### config.mk
export PLATFORM = ihp-sg13g2
export DESIGN_NAME = svc_rv_soc_bench_runner
export DESIGN_NICKNAME = d
export VERILOG_FILES = /design/src/rtl/svc_rv_soc_bench_runner.sv
export SDC_FILE = /design/constraint.sdc
export NUM_CORES = 1
export LEC_CHECK = 0
export BUFFER_PORTS_ARGS = -buffer_cell sg13g2_buf_2
export CAP_MARGIN = 20
export CORE_MARGIN = 20
export CORE_UTILIZATION = 45
export CTS_BUF_LIST = sg13g2_buf_8 sg13g2_buf_16
export DETAILED_ROUTE_END_ITERATION = 10
export PLACE_DENSITY = 0.7
export SLEW_MARGIN = 5
export SYNTH_ARGS = -nofsm -noshare
export SYNTH_HDL_FRONTEND = slang
export SYNTH_SLANG_ARGS = --single-unit
### constraint.sdc
create_clock -name clk -period 5 [get_ports clk]
set_input_delay 1 -clock clk [delete_from_list [all_inputs] [get_ports clk]]
set_output_delay 1 -clock clk [all_outputs]
set_load 0.1 [all_outputs]
### src/rtl/svc_rv_soc_bench_runner.sv
// Run controller for an svc_rv_soc_* instance: holds the core in reset, times each run
// until ebreak/trap/timeout, streams one result per run and keeps min/max/total statistics.
module svc_rv_soc_bench_runner #(
  parameter int CNT_W      = 32,
  parameter int RUNS       = 4,
  parameter int TIMEOUT    = 1000000,
  parameter int RST_CYCLES = 4,
  parameter int RUN_W      = $clog2(RUNS) + 1,
  parameter int TOT_W      = CNT_W + RUN_W
) (
  input  logic             clk,
  input  logic             rst,
  input  logic             start,
  output logic             core_rst_n,
  input  logic             ebreak,
  input  logic             trap,
  output logic             busy,
  output logic             done,
  output logic             res_valid,
  input  logic             res_ready,
  output logic [CNT_W-1:0] res_cycles,
  output logic [RUN_W-1:0] res_idx,
  output logic [1:0]       res_status,
  output logic [CNT_W-1:0] min_cycles,
  output logic [CNT_W-1:0] max_cycles,
  output logic [TOT_W-1:0] total_cycles,
  output logic [RUN_W-1:0] ok_runs
);

  typedef enum logic [2:0] {IDLE, HOLD, RUN, REPORT, DONE} state_t;

  localparam int HOLD_W = $clog2(RST_CYCLES) + 1;
  localparam logic [HOLD_W-1:0] HOLD_LAST = HOLD_W'(RST_CYCLES - 1);
  localparam logic [CNT_W-1:0]  TIMEOUT_C = CNT_W'(TIMEOUT);
  localparam logic [RUN_W-1:0]  IDX_LAST  = RUN_W'(RUNS - 1);

  state_t            state;
  logic [HOLD_W-1:0] hold_cnt;
  logic [CNT_W-1:0]  cnt;

  // Run sequencer; res_idx doubles as the run index register.
  always_ff @(posedge clk or posedge rst) begin
    if (rst) begin
      state        <= IDLE;
      hold_cnt     <= '0;
      cnt          <= '0;
      core_rst_n   <= 1'b0;
      busy         <= 1'b0;
      done         <= 1'b0;
      res_valid    <= 1'b0;
      res_cycles   <= '0;
      res_idx      <= '0;
      res_status   <= 2'd0;
      min_cycles   <= '1;
      max_cycles   <= '0;
      total_cycles <= '0;
      ok_runs      <= '0;
    end else begin
      case (state)
        IDLE: begin
          core_rst_n <= 1'b0;
          if (start) begin
            min_cycles   <= '1;
            max_cycles   <= '0;
            total_cycles <= '0;
            ok_runs      <= '0;
            res_idx      <= '0;
            busy         <= 1'b1;
            hold_cnt     <= '0;
            state        <= HOLD;
          end
        end
        HOLD: begin
          if (hold_cnt == HOLD_LAST) begin
            cnt        <= CNT_W'(1);
            core_rst_n <= 1'b1;
            state      <= RUN;
          end else begin
            cnt      <= '0;
            hold_cnt <= hold_cnt + HOLD_W'(1);
          end
        end
        RUN: begin
          // A flag on the timeout cycle still counts as a real completion.
          if (trap || ebreak) begin
            res_cycles <= cnt;
            res_status <= trap ? 2'd1 : 2'd0;
            res_valid  <= 1'b1;
            core_rst_n <= 1'b0;
            state      <= REPORT;
          end else if (cnt == TIMEOUT_C) begin
            res_cycles <= TIMEOUT_C;
            res_status <= 2'd2;
            res_valid  <= 1'b1;
            core_rst_n <= 1'b0;
            state      <= REPORT;
          end else begin
            cnt <= cnt + CNT_W'(1);
          end
        end
        REPORT: begin
          if (res_ready) begin
            res_valid    <= 1'b0;
            total_cycles <= total_cycles + TOT_W'(res_cycles);
            if (res_status == 2'd0) begin
              ok_runs <= ok_runs + RUN_W'(1);
              if (res_cycles < min_cycles) begin
                min_cycles <= res_cycles;
              end
              if (res_cycles > max_cycles) begin
                max_cycles <= res_cycles;
              end
            end
            if (res_idx == IDX_LAST) begin
              busy  <= 1'b0;
              done  <= 1'b1;
              state <= DONE;
            end else begin
              res_idx  <= res_idx + RUN_W'(1);
              hold_cnt <= '0;
              state    <= HOLD;
            end
          end
        end
        DONE: begin
          done  <= 1'b0;
          state <= IDLE;
        end
        default: begin
          core_rst_n <= 1'b0;
          busy       <= 1'b0;
          done       <= 1'b0;
          res_valid  <= 1'b0;
          state      <= IDLE;
        end
      endcase
    end
  end

endmodule
After elaboration in Yosys (flattened, before gate mapping)
Cells that the tools add are included.
Widths: inputs -> output; s select.

word-level totals
  register bits after elaboration = 181
  bits of input ports = 6
  logic and storage cells = 123

cells by class
  $add $sub $neg = 5
  magnitude comparators = 2
  eq/ne operators = 19
  multiplexer cells = 55
  bitwise operators = 4
  reduce and logical (&&, ||, !) cells = 24

operators with widths
  cell                   number
  $mux 32                12
  $pmux 32 s2            3
  $mux 35                2
  $pmux 35 s2            1
  $mux 3                 14
  $add 35x32->35         1
  $add 32x1->32 const B  1
  $eq 32x20->1 const B   1
  $gt 32x32->1           1
  $lt 32x32->1           1
  $ne 2x2->1 const B     11
  $reduce_and 4->1       4
  $reduce_and 3->1       5
  $reduce_and 5->1       3
  $mux 1                 13
  $eq 3x2->1 const B     4
  $pmux 3 s2             2
  $pmux 3 s4             1
  $add 3x1->3 const B    3
  $pmux 1 s3             3
  $pmux 3 s3             1
  $reduce_or 3->1        3
  $reduce_bool 2->1      3
  $mux 2                 2
  other kinds (11)       14

Logic depth before layout (Yosys ltp)
Gate-level depths: netlist of the first run.

  depth in word-level cells = 5
  mapped depth = 16
  depth with buffers taken out = 12

Worst setup path after synthesis of the first run
No wires, ideal clock.

  kind = register to register
  start = register res_cycles[1]
  end = register total_cycles[34]
  setup time = 0.118 ns
  arrival time = 2.266 ns
  data required time = 4.882 ns
  path slack = 2.616 ns
  cell stages (with the launch flop) = 17
  buffers on the path = 4
  cells stage by stage = dfrbpq_1 > buf_8 > a22oi_1 > nor3_1 > a21oi_1 > o21ai_1 > buf_2 > a22oi_1 > buf_2 > a21oi_1 > nor2_1 > a221oi_1 > o21ai_1 > a22oi_1 > buf_2 > nand4_1 > mux2_1

on the way
  longest elaborated chain between the ends = 3

RTL lines
  what                    RTL line  source
  start, declared         21        output logic [CNT_W-1:0] res_cycles,
  start signal, assigned  86        res_cycles <= cnt;
  $add 35x32->35          104       total_cycles <= total_cycles + TOT_W'(res_cycles);
  $mux 35                 102       if (res_ready) begin
  $pmux 35 s2             59        case (state)
  end signal, assigned    104
  end, declared           26        output logic [TOT_W-1:0] total_cycles,

No other way between the ends. The select of a mux whose other input is x is not followed.
A chain may end at the register's enable or synchronous reset.

Worst setup path after layout of the first run
  start = register res_cycles[31]
  end = register max_cycles[30]

on the way
  longest elaborated chain between the ends = 3

RTL lines
  what                        RTL line  source
  $gt 32x32->1                110       if (res_cycles > max_cycles) begin
  $ne 2x2->1 (no line)        n/a
  $reduce_and 5->1 (no line)  n/a
  end signal, assigned        111       max_cycles <= res_cycles;
  end, declared               25        output logic [CNT_W-1:0] max_cycles,

No other way between the ends.

==> results.cfg, run 1 <==
[clock_tree]
cts_setup_buffers = 0
cts_root_buf = buf_8
cts_hold_buf = 0
cts_tree = built
cts-htree-levels = 5
clkTransAtPathRegs_ps = 30
numCtsBuffers = 49
cts.sinks = 181
insertion_delay_ps = 370
max-clock-path-buffers = 3
cts-resized-gates = 0

[global_routing]
antenna_found_initial = 0
grt_pass1_vias = 10200
grt_pass1_wl_um = 70900
overflow = 0
grt_use_total_pct = 9.66
grt_max_degree = 17

[drt]
drc = 0
first_iter_violations = 739
viasPerCell = 6.52
first_pass_iters = 5
wl_um = 46800
vias = 10700
ant_nets = 0
routedWlPerCell_um = 28.6

[placement]
hpwl_um = 36600
place_area_mm2 = 0.0212
gp_congestion = 0.488
pre_cts_ws_ps = 2020
portBuffers = 148

[power]
p_leak_nw = 1430
vdd_drop_max_v = 0.00250
cellPowerDensity_mw_per_mm2 = 280

[logic_synthesis]
yosysMostFrequentCell = o21ai_1
synth_comb_area_leader = simple AND/OR/NAND/NOR gates
synth_fp_nets = 1434
synthXorXnorAreaFrac_pct = 5.04
ys_ff_latch = 181
synth_cells = 1428
ys_types = 29
synth_largest_area_cell = dfrbpq_1
synth-compound-area-share_pct = 19.1
synth_area_leaders = dfrbpq_1, o21ai_1, nand2_1, nor2_1, a21oi_1
syn_avg_cell_area_um2 = 14.1
yosys.area_share.simple_pct = 22.5
yosys_warnings = 1
seq_area_frac_synth_pct = 44.0
syn_area_mm2 = 0.0201
ys_top_cells_by_count = o21ai_1, nand2_1, dfrbpq_1
ys.flop_type = dfrbpq_1
synthMuxAreaShare_pct = 0.450
synth_top_area_share_pct = 44.0

[sta]
fin_crit_ps = 2760
worst_pin_slew_ps = 809
max_slew_margin_pct = 67.7
fmax_ghz = 0.363
drv_fanout = 1
report.final.hold_viol_count = 0
setup_viol = 0
skew_ps = 6.12
post-route-worst-setup-slack_ps = 2240
grt_setup_unrepaired = no
timing.final.crit_share_pct = 55.1
slew_violations = 0
finalSetupTns_ps = 0

[finish]
area_growth_pct = 13.0
multi_input_area_mm2 = 0.00949
ff_latch_area_mm2 = 0.00887
fin_area_mm2 = 0.0228
layout-drive-gt1-share_pct = 12.2
n_antenna_cell = 0
finalNetCount = 1633
fillCellCount = 2571

[floorplan]
start_util_pct = 45.9
fp-row-count = 55
core-area_mm2 = 0.0439
die_x_um = 252
taps = 0
die_y_um = 252
die_area_mm2 = 0.0633
pin_count = 149

[setup_path]
crit_path_start_kind = flop
crit_path_end_kind = flop
worstPathMaxFanout = 8
critPathArrivalTime_ps = 3000
path_class = reg2reg
critPathRequiredTime_ps = 5240

[status]
status = finished, violations left
violations = fanout limit

[worst_hold_path]
hp-class = reg2reg

[job]
cap_violations = 0
## area by class of cell
class | instances | area share (%)
Clock inverter | 11 | 0.263
Timing Repair Buffer | 271 | 9.82
Sequential cell | 181 | 38.9
Clock buffer | 49 | 6.61
Multi-Input combinational cell | 1011 | 41.7
Inverter | 113 | 2.70
## path summary, 6_finish.rpt
| path | startpoint | endpoint | slack, ps | depth (start not counted) |
|---|---|---|---|---|
| setup / recovery | res_cycles[31] | max_cycles[30] | 2240 | 15 |
| hold / removal | hold_cnt[2] | hold_cnt[2] | 280 | 2 |
| setup reg to reg | res_cycles[31] | max_cycles[30] | 2240 | 15 |
| hold reg to reg | hold_cnt[2] | hold_cnt[2] | 280 | 2 |
| max in group asynchronous | rst | min_cycles[30] | 2950 | 6 |
| min in group asynchronous | rst | min_cycles[8] | 1000 | 2 |
## logic make-up after synthesis
| logic type | after synthesis |
|---|---|
| and+or+nand+nor | 542 |
| DFF | 181 |
| xor gates and xnor gates | 70 |
| AOI/OAI and AO/OA | 394 |
| muxes | 5 |
| buffers and inverters | 236 |
## state kept, by name, summed over array words and instances, names as in the netlist, 2 cells and up
signal and count:
total_cycles 35, res_cycles 32, hold_cnt 3, ok_runs 3
cnt 32, min_cycles 32, state 3, max_cycles 32
res_idx 3, res_status 2
## where the power goes
group / switching (mW) / internal, mW
sequential: 0.230 / 2.36
clock: 0.476 / 0.956
combinational: 1.80 / 0.547
total: 2.50 / 3.86
## critical path: stages, from the launching register on
cell and delay [ps]:
dfrbpq_1 280, inv_1 160, nand2_1 80, nand4_1 110
a21oi_1 110, nand4_1 260, nor4_1 340, a21oi_1 130
o21ai_1 80, a21oi_1 70, nor2_1 200, buf_1 230
buf_1 220, buf_1 210, nand2_1 100, o21ai_1 40
## stage by stage
stage / utilization (%) / hold slack (ps) / power [mW] / cells
finish: 51.9 / 283 / 6.37 / 1636
floorplan: - / 249 / 4.38 / 1428
CTS: 51.9 / 278 / 6.37 / 1636
global placement: 48.3 / 261 / 4.91 / 1576
detailed placement: 48.3 / 271 / 4.94 / 1576
global route: 51.9 / 297 / 6.63 / 1636
## cells in the final DEF, fill, tap and decap left out, drive strengths merged, types with 24 or more instances in the layout
| cell type | instances |
|---|---|
| xor2 | 25 |
| o21ai | 238 |
| a21o | 30 |
| nand2 | 226 |
| dfrbpq | 181 |
| inv | 124 |
| nor2 | 96 |
| a22oi | 37 |
| buf | 320 |
| nor3 | 29 |
| nand3 | 41 |
| xnor2 | 45 |
| a21oi | 72 |
| nand2b | 25 |
| and2 | 24 |
## layer usage
layer / up-vias / share of wire (%) / GRT usage [%] / wire length [um]
Metal5: - / 0 / 0 / 0
Metal3: 349 / 45 / 15.4 / 20900
Metal2: 4971 / 51 / 23.9 / 23800
Metal1: 5343 / - / - / -
Metal4: 0 / 4.6 / 0.257 / 2160
No activity file was read; power rests on OpenSTA's default activity.
==> inputs of run 2 (changes only) <==
--- a/config.mk
+++ b/config.mk
@@ -5,13 +5,14 @@
 export SDC_FILE = /design/constraint.sdc
 export NUM_CORES = 1
 export LEC_CHECK = 0
+export ABC_AREA = 1
 export BUFFER_PORTS_ARGS = -buffer_cell sg13g2_buf_2
 export CAP_MARGIN = 20
 export CORE_MARGIN = 20
 export CORE_UTILIZATION = 45
 export CTS_BUF_LIST = sg13g2_buf_8 sg13g2_buf_16
 export DETAILED_ROUTE_END_ITERATION = 10
-export PLACE_DENSITY = 0.7
+export PLACE_DENSITY = 0.71
 export SLEW_MARGIN = 5
 export SYNTH_ARGS = -nofsm -noshare
 export SYNTH_HDL_FRONTEND = slang
==> constraint.sdc (replaced) <==
create_clock -name clk -period 2.56 [get_ports clk]
set_input_delay 0.512 -clock clk [delete_from_list [all_inputs] [get_ports clk]]
set_output_delay 0.512 -clock clk [all_outputs]
set_load 0.1 [all_outputs]
==> run 2 against run 1 <==
The flow still finishes with violations (fanout limit). Flip-flop and latch count did not move. Largest cell class is now sequential cells. Highest routed layer is now Metal5. First-iteration DRC count fell by 8.7%. Via count fell by 4.0%. Global-route usage rose by 0.44 points. Critical path type unchanged.
==> results.cfg, run 2 <==
[status]
status = finished, violations left
violations = fanout limit

[placement]
hpwl_um = 36500
portBuffers = 148
place_area_mm2 = 0.0203
gp_congestion = 0.499
pre_cts_ws_ps = 169

[setup_path]
slowest_delay_ps = 240
cp_slowest_cell = dfrbpq_2
reg2reg_to = total_cycles[34]
r2r-start = res_cycles[1]
critPathRequiredTime_ps = 2810
worstPathMaxFanout = 5
crit_path_end_kind = flop
path_class = reg2reg
crit_path_start_kind = flop
ff2ff_path_depth = 29
critPathArrivalTime_ps = 2660
critPathBufInv = 1
reg2reg_slack_ps = 150
crit_family = simple AND/OR/NAND/NOR gates
cp_common_cell = nand2_2

[logic_synthesis]
syn_area_mm2 = 0.0187
synth_top_area_share_pct = 47.5
synth_fp_nets = 1413
ys_types = 32
seq_area_frac_synth_pct = 47.5
ys_ff_latch = 181
synth_area_leaders = dfrbpq_1, nand2_1, o21ai_1, inv_1, nor2_1
synth_cells = 1407
yosysMostFrequentCell = nand2_1
ys_top_cells_by_count = nand2_1, inv_1, o21ai_1
syn_avg_cell_area_um2 = 13.3
ys.flop_type = dfrbpq_1
synth_largest_area_cell = dfrbpq_1
yosys_warnings = 1

[clock_tree]
cts_hold_buf = 0
cts-htree-levels = 5
max-clock-path-buffers = 3
cts_tree = built
clkTransAtPathRegs_ps = 30
cts_root_buf = buf_8
cts.sinks = 181
numCtsBuffers = 49
insertion_delay_ps = 370

[sta]
finalSetupTns_ps = 0
report.final.hold_viol_count = 0
slew_violations = 0
skew_ps = 5.75
post-route-worst-setup-slack_ps = 153
fmax_ghz = 0.415
fin_crit_ps = 2410
worst_pin_slew_ps = 352
setup_viol = 0
timing.final.crit_share_pct = 94.0
drv_fanout = 1
max_slew_margin_pct = 86.0
grt_setup_unrepaired = yes

[worst_hold_path]
hold-path-cell-count = 1
hold_end = hold_cnt[2]
hold_path_startpoint = hold_cnt[2]
hp-class = reg2reg

[drt]
viasPerCell = 6.15
first_pass_iters = 4
first_iter_violations = 675
wl_metal4_um = 1520
wl_metal2_um = 23500
routedWlPerCell_um = 27.7
vias = 10200
metal3_length_um = 21100
drc = 0
ant_nets = 0
wl_um = 46100

[floorplan]
fp-row-count = 53
die_x_um = 244
start_util_pct = 45.8
die_area_mm2 = 0.0594
core-area_mm2 = 0.0408
pin_count = 149
taps = 0
die_y_um = 244

[finish]
finalNetCount = 1662
mostFrequentLayoutCell = nand2_1
n_antenna_cell = 0
mostFrequentLayoutCells = nand2_1, inv_1, o21ai_1
layout-drive-gt1-share_pct = 16.6
multi_input_area_mm2 = 0.00791
largest_reg_flops = 35
fillCellCount = 2334
largest-register = total_cycles
ff_latch_area_mm2 = 0.00888
fin_area_mm2 = 0.0219
area_growth_pct = 17.5

[power]
p_leak_nw = 1300
vdd_drop_max_v = 0.00990
cellPowerDensity_mw_per_mm2 = 542

[global_routing]
grt_pass1_vias = 9813
grt_max_degree = 17
overflow = 0
grt_pass1_wl_um = 68600
grt_use_total_pct = 10.1
antenna_found_initial = 0

[job]
cap_violations = 0
-- run 2: area by class of cell --
cell class,count,area share [%]
sequential,181,40.5
multi-input combinational,914,36.0
timing repair buffer,252,9.71
clock buffer,49,6.86
inverter,258,6.65
clock inverter,11,0.273
-- run 2: how the worst max path moves through the flow --
stage	to	from	depth (start not counted)
6_report	total_cycles[34]	res_cycles[1]	29
5_1_grt	total_cycles[30]	res_cycles[1]	29
4_1_cts	total_cycles[34]	res_cycles[1]	29
3_5_place_dp	total_cycles[34]	res_cycles[1]	29
3_3_place_gp	total_cycles[34]	res_cycles[1]	29
2_1_floorplan	total_cycles[34]	res_cycles[1]	30
-- run 2: cells by family (layout without fill, tap and decap cells) --
family                 count (synthesis)  in the layout  synth area share (%)
and+or+nand+nor                      585            585                  25.4
AOI/OAI and AO/OA                    328            328                  16.7
buffers and inverters                312            570                  10.3
DFF                                  181            181                  47.5
muxes                                  1              1                0.0971
-- run 2: metal layers --
| layer | vias up | share of wire (%) | track usage, % |
|---|---|---|---|
| Metal5 | - | 0.013 | 0 |
| Metal4 | 2 | 3.3 | 0.0148 |
| Metal3 | 271 | 46 | 16.7 |
| Metal2 | 4796 | 51 | 24.4 |
| Metal1 | 5171 | - | - |
-- run 2: what timing repair did --
item	in CTS	in global routing
endpoints found under the setup margin	0	11
setup buffers	0	5
resized for setup	0	13
-- run 2: worst reg2reg max path, delay by kind of cell, from the launching register on --
family                 cells  stage delay [ps]
AO/OA/AOI/OAI              1               40
buffers and inverters      1               30
AND/OR/NAND/NOR           27             1990
flip-flops                 1              240
-- run 2: where the power goes --
| part | internal, mW | total, mW | switching, mW |
|---|---|---|---|
| Clock | 1.87 | 2.80 | 0.936 |
| Combinational | 0.873 | 4.25 | 3.38 |
| Sequential | 4.54 | 4.84 | 0.291 |
| Total | 7.28 | 11.9 | 4.60 |
-- run 2: per-stage QoR --
step	cells	power, mW	hold slack [ps]	util, %
after floorplan	1407	7.87	258	-
after global placement	1600	9.04	268	49.8
after detailed placement	1600	9.08	269	49.8
after CTS	1660	11.9	278	53.6
after global routing	1665	12.4	287	53.8
final	1665	11.9	274	53.8
==> inputs of run 3 (changes only) <==
--- a/config.mk
+++ b/config.mk
@@ -5,14 +5,14 @@
 export SDC_FILE = /design/constraint.sdc
 export NUM_CORES = 1
 export LEC_CHECK = 0
-export ABC_AREA = 1
+export ABC_AREA = 0
 export BUFFER_PORTS_ARGS = -buffer_cell sg13g2_buf_2
 export CAP_MARGIN = 20
 export CORE_MARGIN = 20
 export CORE_UTILIZATION = 45
 export CTS_BUF_LIST = sg13g2_buf_8 sg13g2_buf_16
 export DETAILED_ROUTE_END_ITERATION = 10
-export PLACE_DENSITY = 0.71
+export PLACE_DENSITY = 0.7
 export SLEW_MARGIN = 5
 export SYNTH_ARGS = -nofsm -noshare
 export SYNTH_HDL_FRONTEND = slang
==> run 3 against run 2 <==
The run still ends with fanout limit unresolved. Combinational power rose by 11%. Clock skew rose by 4.7 ps. Global-route usage fell by 0.22 points. Routed wire length rose by 4.6%. Largest power group unchanged. Highest routed layer unchanged. Register-to-register slack improved by 30 ps. Power rose by 5.9%. Critical path depth fell by 17. Sequential share of layout area fell by 2.1 points. Utilization fell by 1.3 points.
==> results.cfg, run 3 (synthesis gave the netlist of run 1 again) <==
[setup_path]
ff2ff_path_depth = 12
critPathRequiredTime_ps = 2820
path_class = reg2reg
worstPathMaxFanout = 8
crit_path_end_kind = flop
crit_path_start_kind = flop
critPathArrivalTime_ps = 2630

[sta]
drv_fanout = 1
fin_crit_ps = 2370
grt_setup_unrepaired = no
max_slew_margin_pct = 79.6
fin_hold_ws_ps = 275
timing.final.crit_share_pct = 92.7
fmax_ghz = 0.421
report.final.hold_viol_count = 0
skew_ps = 10.4
slew_violations = 0
worst_pin_slew_ps = 511
setup_viol = 0
finalSetupTns_ps = 0

[finish]
fillCellCount = 2559
area_growth_pct = 14.6
n_antenna_cell = 0
mostFrequentLayoutCells = o21ai_1, nand2_1, dfrbpq_1
mostFrequentLayoutCell = o21ai_1
ff_latch_area_mm2 = 0.00887
multi_input_area_mm2 = 0.00950
largest_reg_flops = 35
final_cells = 1668
post-route-util_pct = 52.6
layout-drive-gt1-share_pct = 12.7
largest-register = total_cycles
finalNetCount = 1665

[power]
power.total_mw = 12.6
clock_power_share_pct = 22.3
p_leak_nw = 1420
p_comb_share_pct = 37.3
switching_share_pct = 39.3
power_frac_seq_pct = 40.4
vdd_drop_max_v = 0.00824
cellPowerDensity_mw_per_mm2 = 545
power.net_switching_mw = 4.95
p_int_mw = 7.64

[global_routing]
grt_pass1_wl_um = 72400
grt_pass1_vias = 10300
grt_max_degree = 17
overflow = 0
grt_use_total_pct = 9.88
antenna_found_initial = 0

[status]
violations = fanout limit
status = finished, violations left

[clock_tree]
cts-htree-levels = 5
cts_hold_buf = 0
insertion_delay_ps = 380
max-clock-path-buffers = 3
cts.sinks = 181
cts_tree = built
cts_root_buf = buf_8
clkTransAtPathRegs_ps = 30
numCtsBuffers = 49

[floorplan]
taps = 0
fp-row-count = 55
die_x_um = 252
die_area_mm2 = 0.0633
pin_count = 149
die_y_um = 252
start_util_pct = 45.9
core-area_mm2 = 0.0439

[drt]
routedWlPerCell_um = 28.9
wl_um = 48200
ant_nets = 0
viasPerCell = 6.52
drc = 0
first_pass_iters = 5
first_iter_violations = 699
vias = 10900

[job]
cap_violations = 0

[placement]
hpwl_um = 37700
portBuffers = 148
gp_congestion = 0.478
placedCellCount = 1603

[worst_hold_path]
hold-path-cell-count = 2
hp-class = reg2reg
## run 3: cell count changes in the layout (fill, tap and decap cells not counted), sizes merged, moves of 21 or more
cell and change:
buf +51, a21o +21, nor2 -45, xnor2 +45, o21ai +33, inv -145
nand2 -69, xor2 +25
## run 3: final timing paths
check / startpoint / to / slack (ps)
worst max-delay path: res_cycles[21] / total_cycles[34] / 190
max in group asynchronous: rst / max_cycles[12] / 1430
min in group asynchronous: rst / min_cycles[18] / 590
worst min register to register: hold_cnt[2] / hold_cnt[2] / 280
worst max register to register: res_cycles[21] / total_cycles[34] / 190
worst min-delay path: hold_cnt[2] / hold_cnt[2] / 280
## run 3: cell type report
cell class / instances / share of cell area, %
clock inverters: 11 / 0.259
repair buffers: 303 / 11.0
flip-flops and latches: 181 / 38.4
clock buffers: 49 / 6.52
multi-input cells: 1011 / 41.2
inverters: 113 / 2.67
## run 3: per-stage QoR
step | worst slack (ps) | cell area (um^2)
3_3_place_gp | 27.9 | 21400
3_5_place_dp | 4.02 | 21400
6_report | 186 | 23100
5_1_grt | 5.54 | 23100
4_1_cts | 152 | 23000
2_1_floorplan | 176 | 20100
## run 3: timing repair
action,4_1_cts,5_1_grt
setup endpoints to repair,5,39
pin swaps,0,4
setup buffers,0,5
resized for setup,1,1
## run 3: power groups by stage
stage                     clock network, mW  registers (mW)  logic (mW)
after floorplan                           0            5.88        2.65
after global placement                    0            5.10        4.57
after detailed placement                  0            5.12        4.63
after CTS                              2.81            5.08        4.66
after global routing                   2.93            5.15        5.02
final                                  2.80            5.09        4.70
## run 3: layer usage
layer	global-route usage (%)	routed length [um]	vias up
Metal1	-	-	5420
Metal2	25.0	24900	5021
Metal3	15.3	20700	421
Metal4	0.201	2610	6
Metal5	0	20	-
## run 3: critical path, stage by stage, from the launching register on
cell	delay [ps]
dfrbpq_1	280
xor2_1	150
nand4_1	200
nand4_1	110
nand3_1	150
or3_1	190
a21oi_1	190
nor2_1	130
a221oi_1	240
o21ai_1	100
a22oi_1	190
nand4_1	170
mux2_1	160
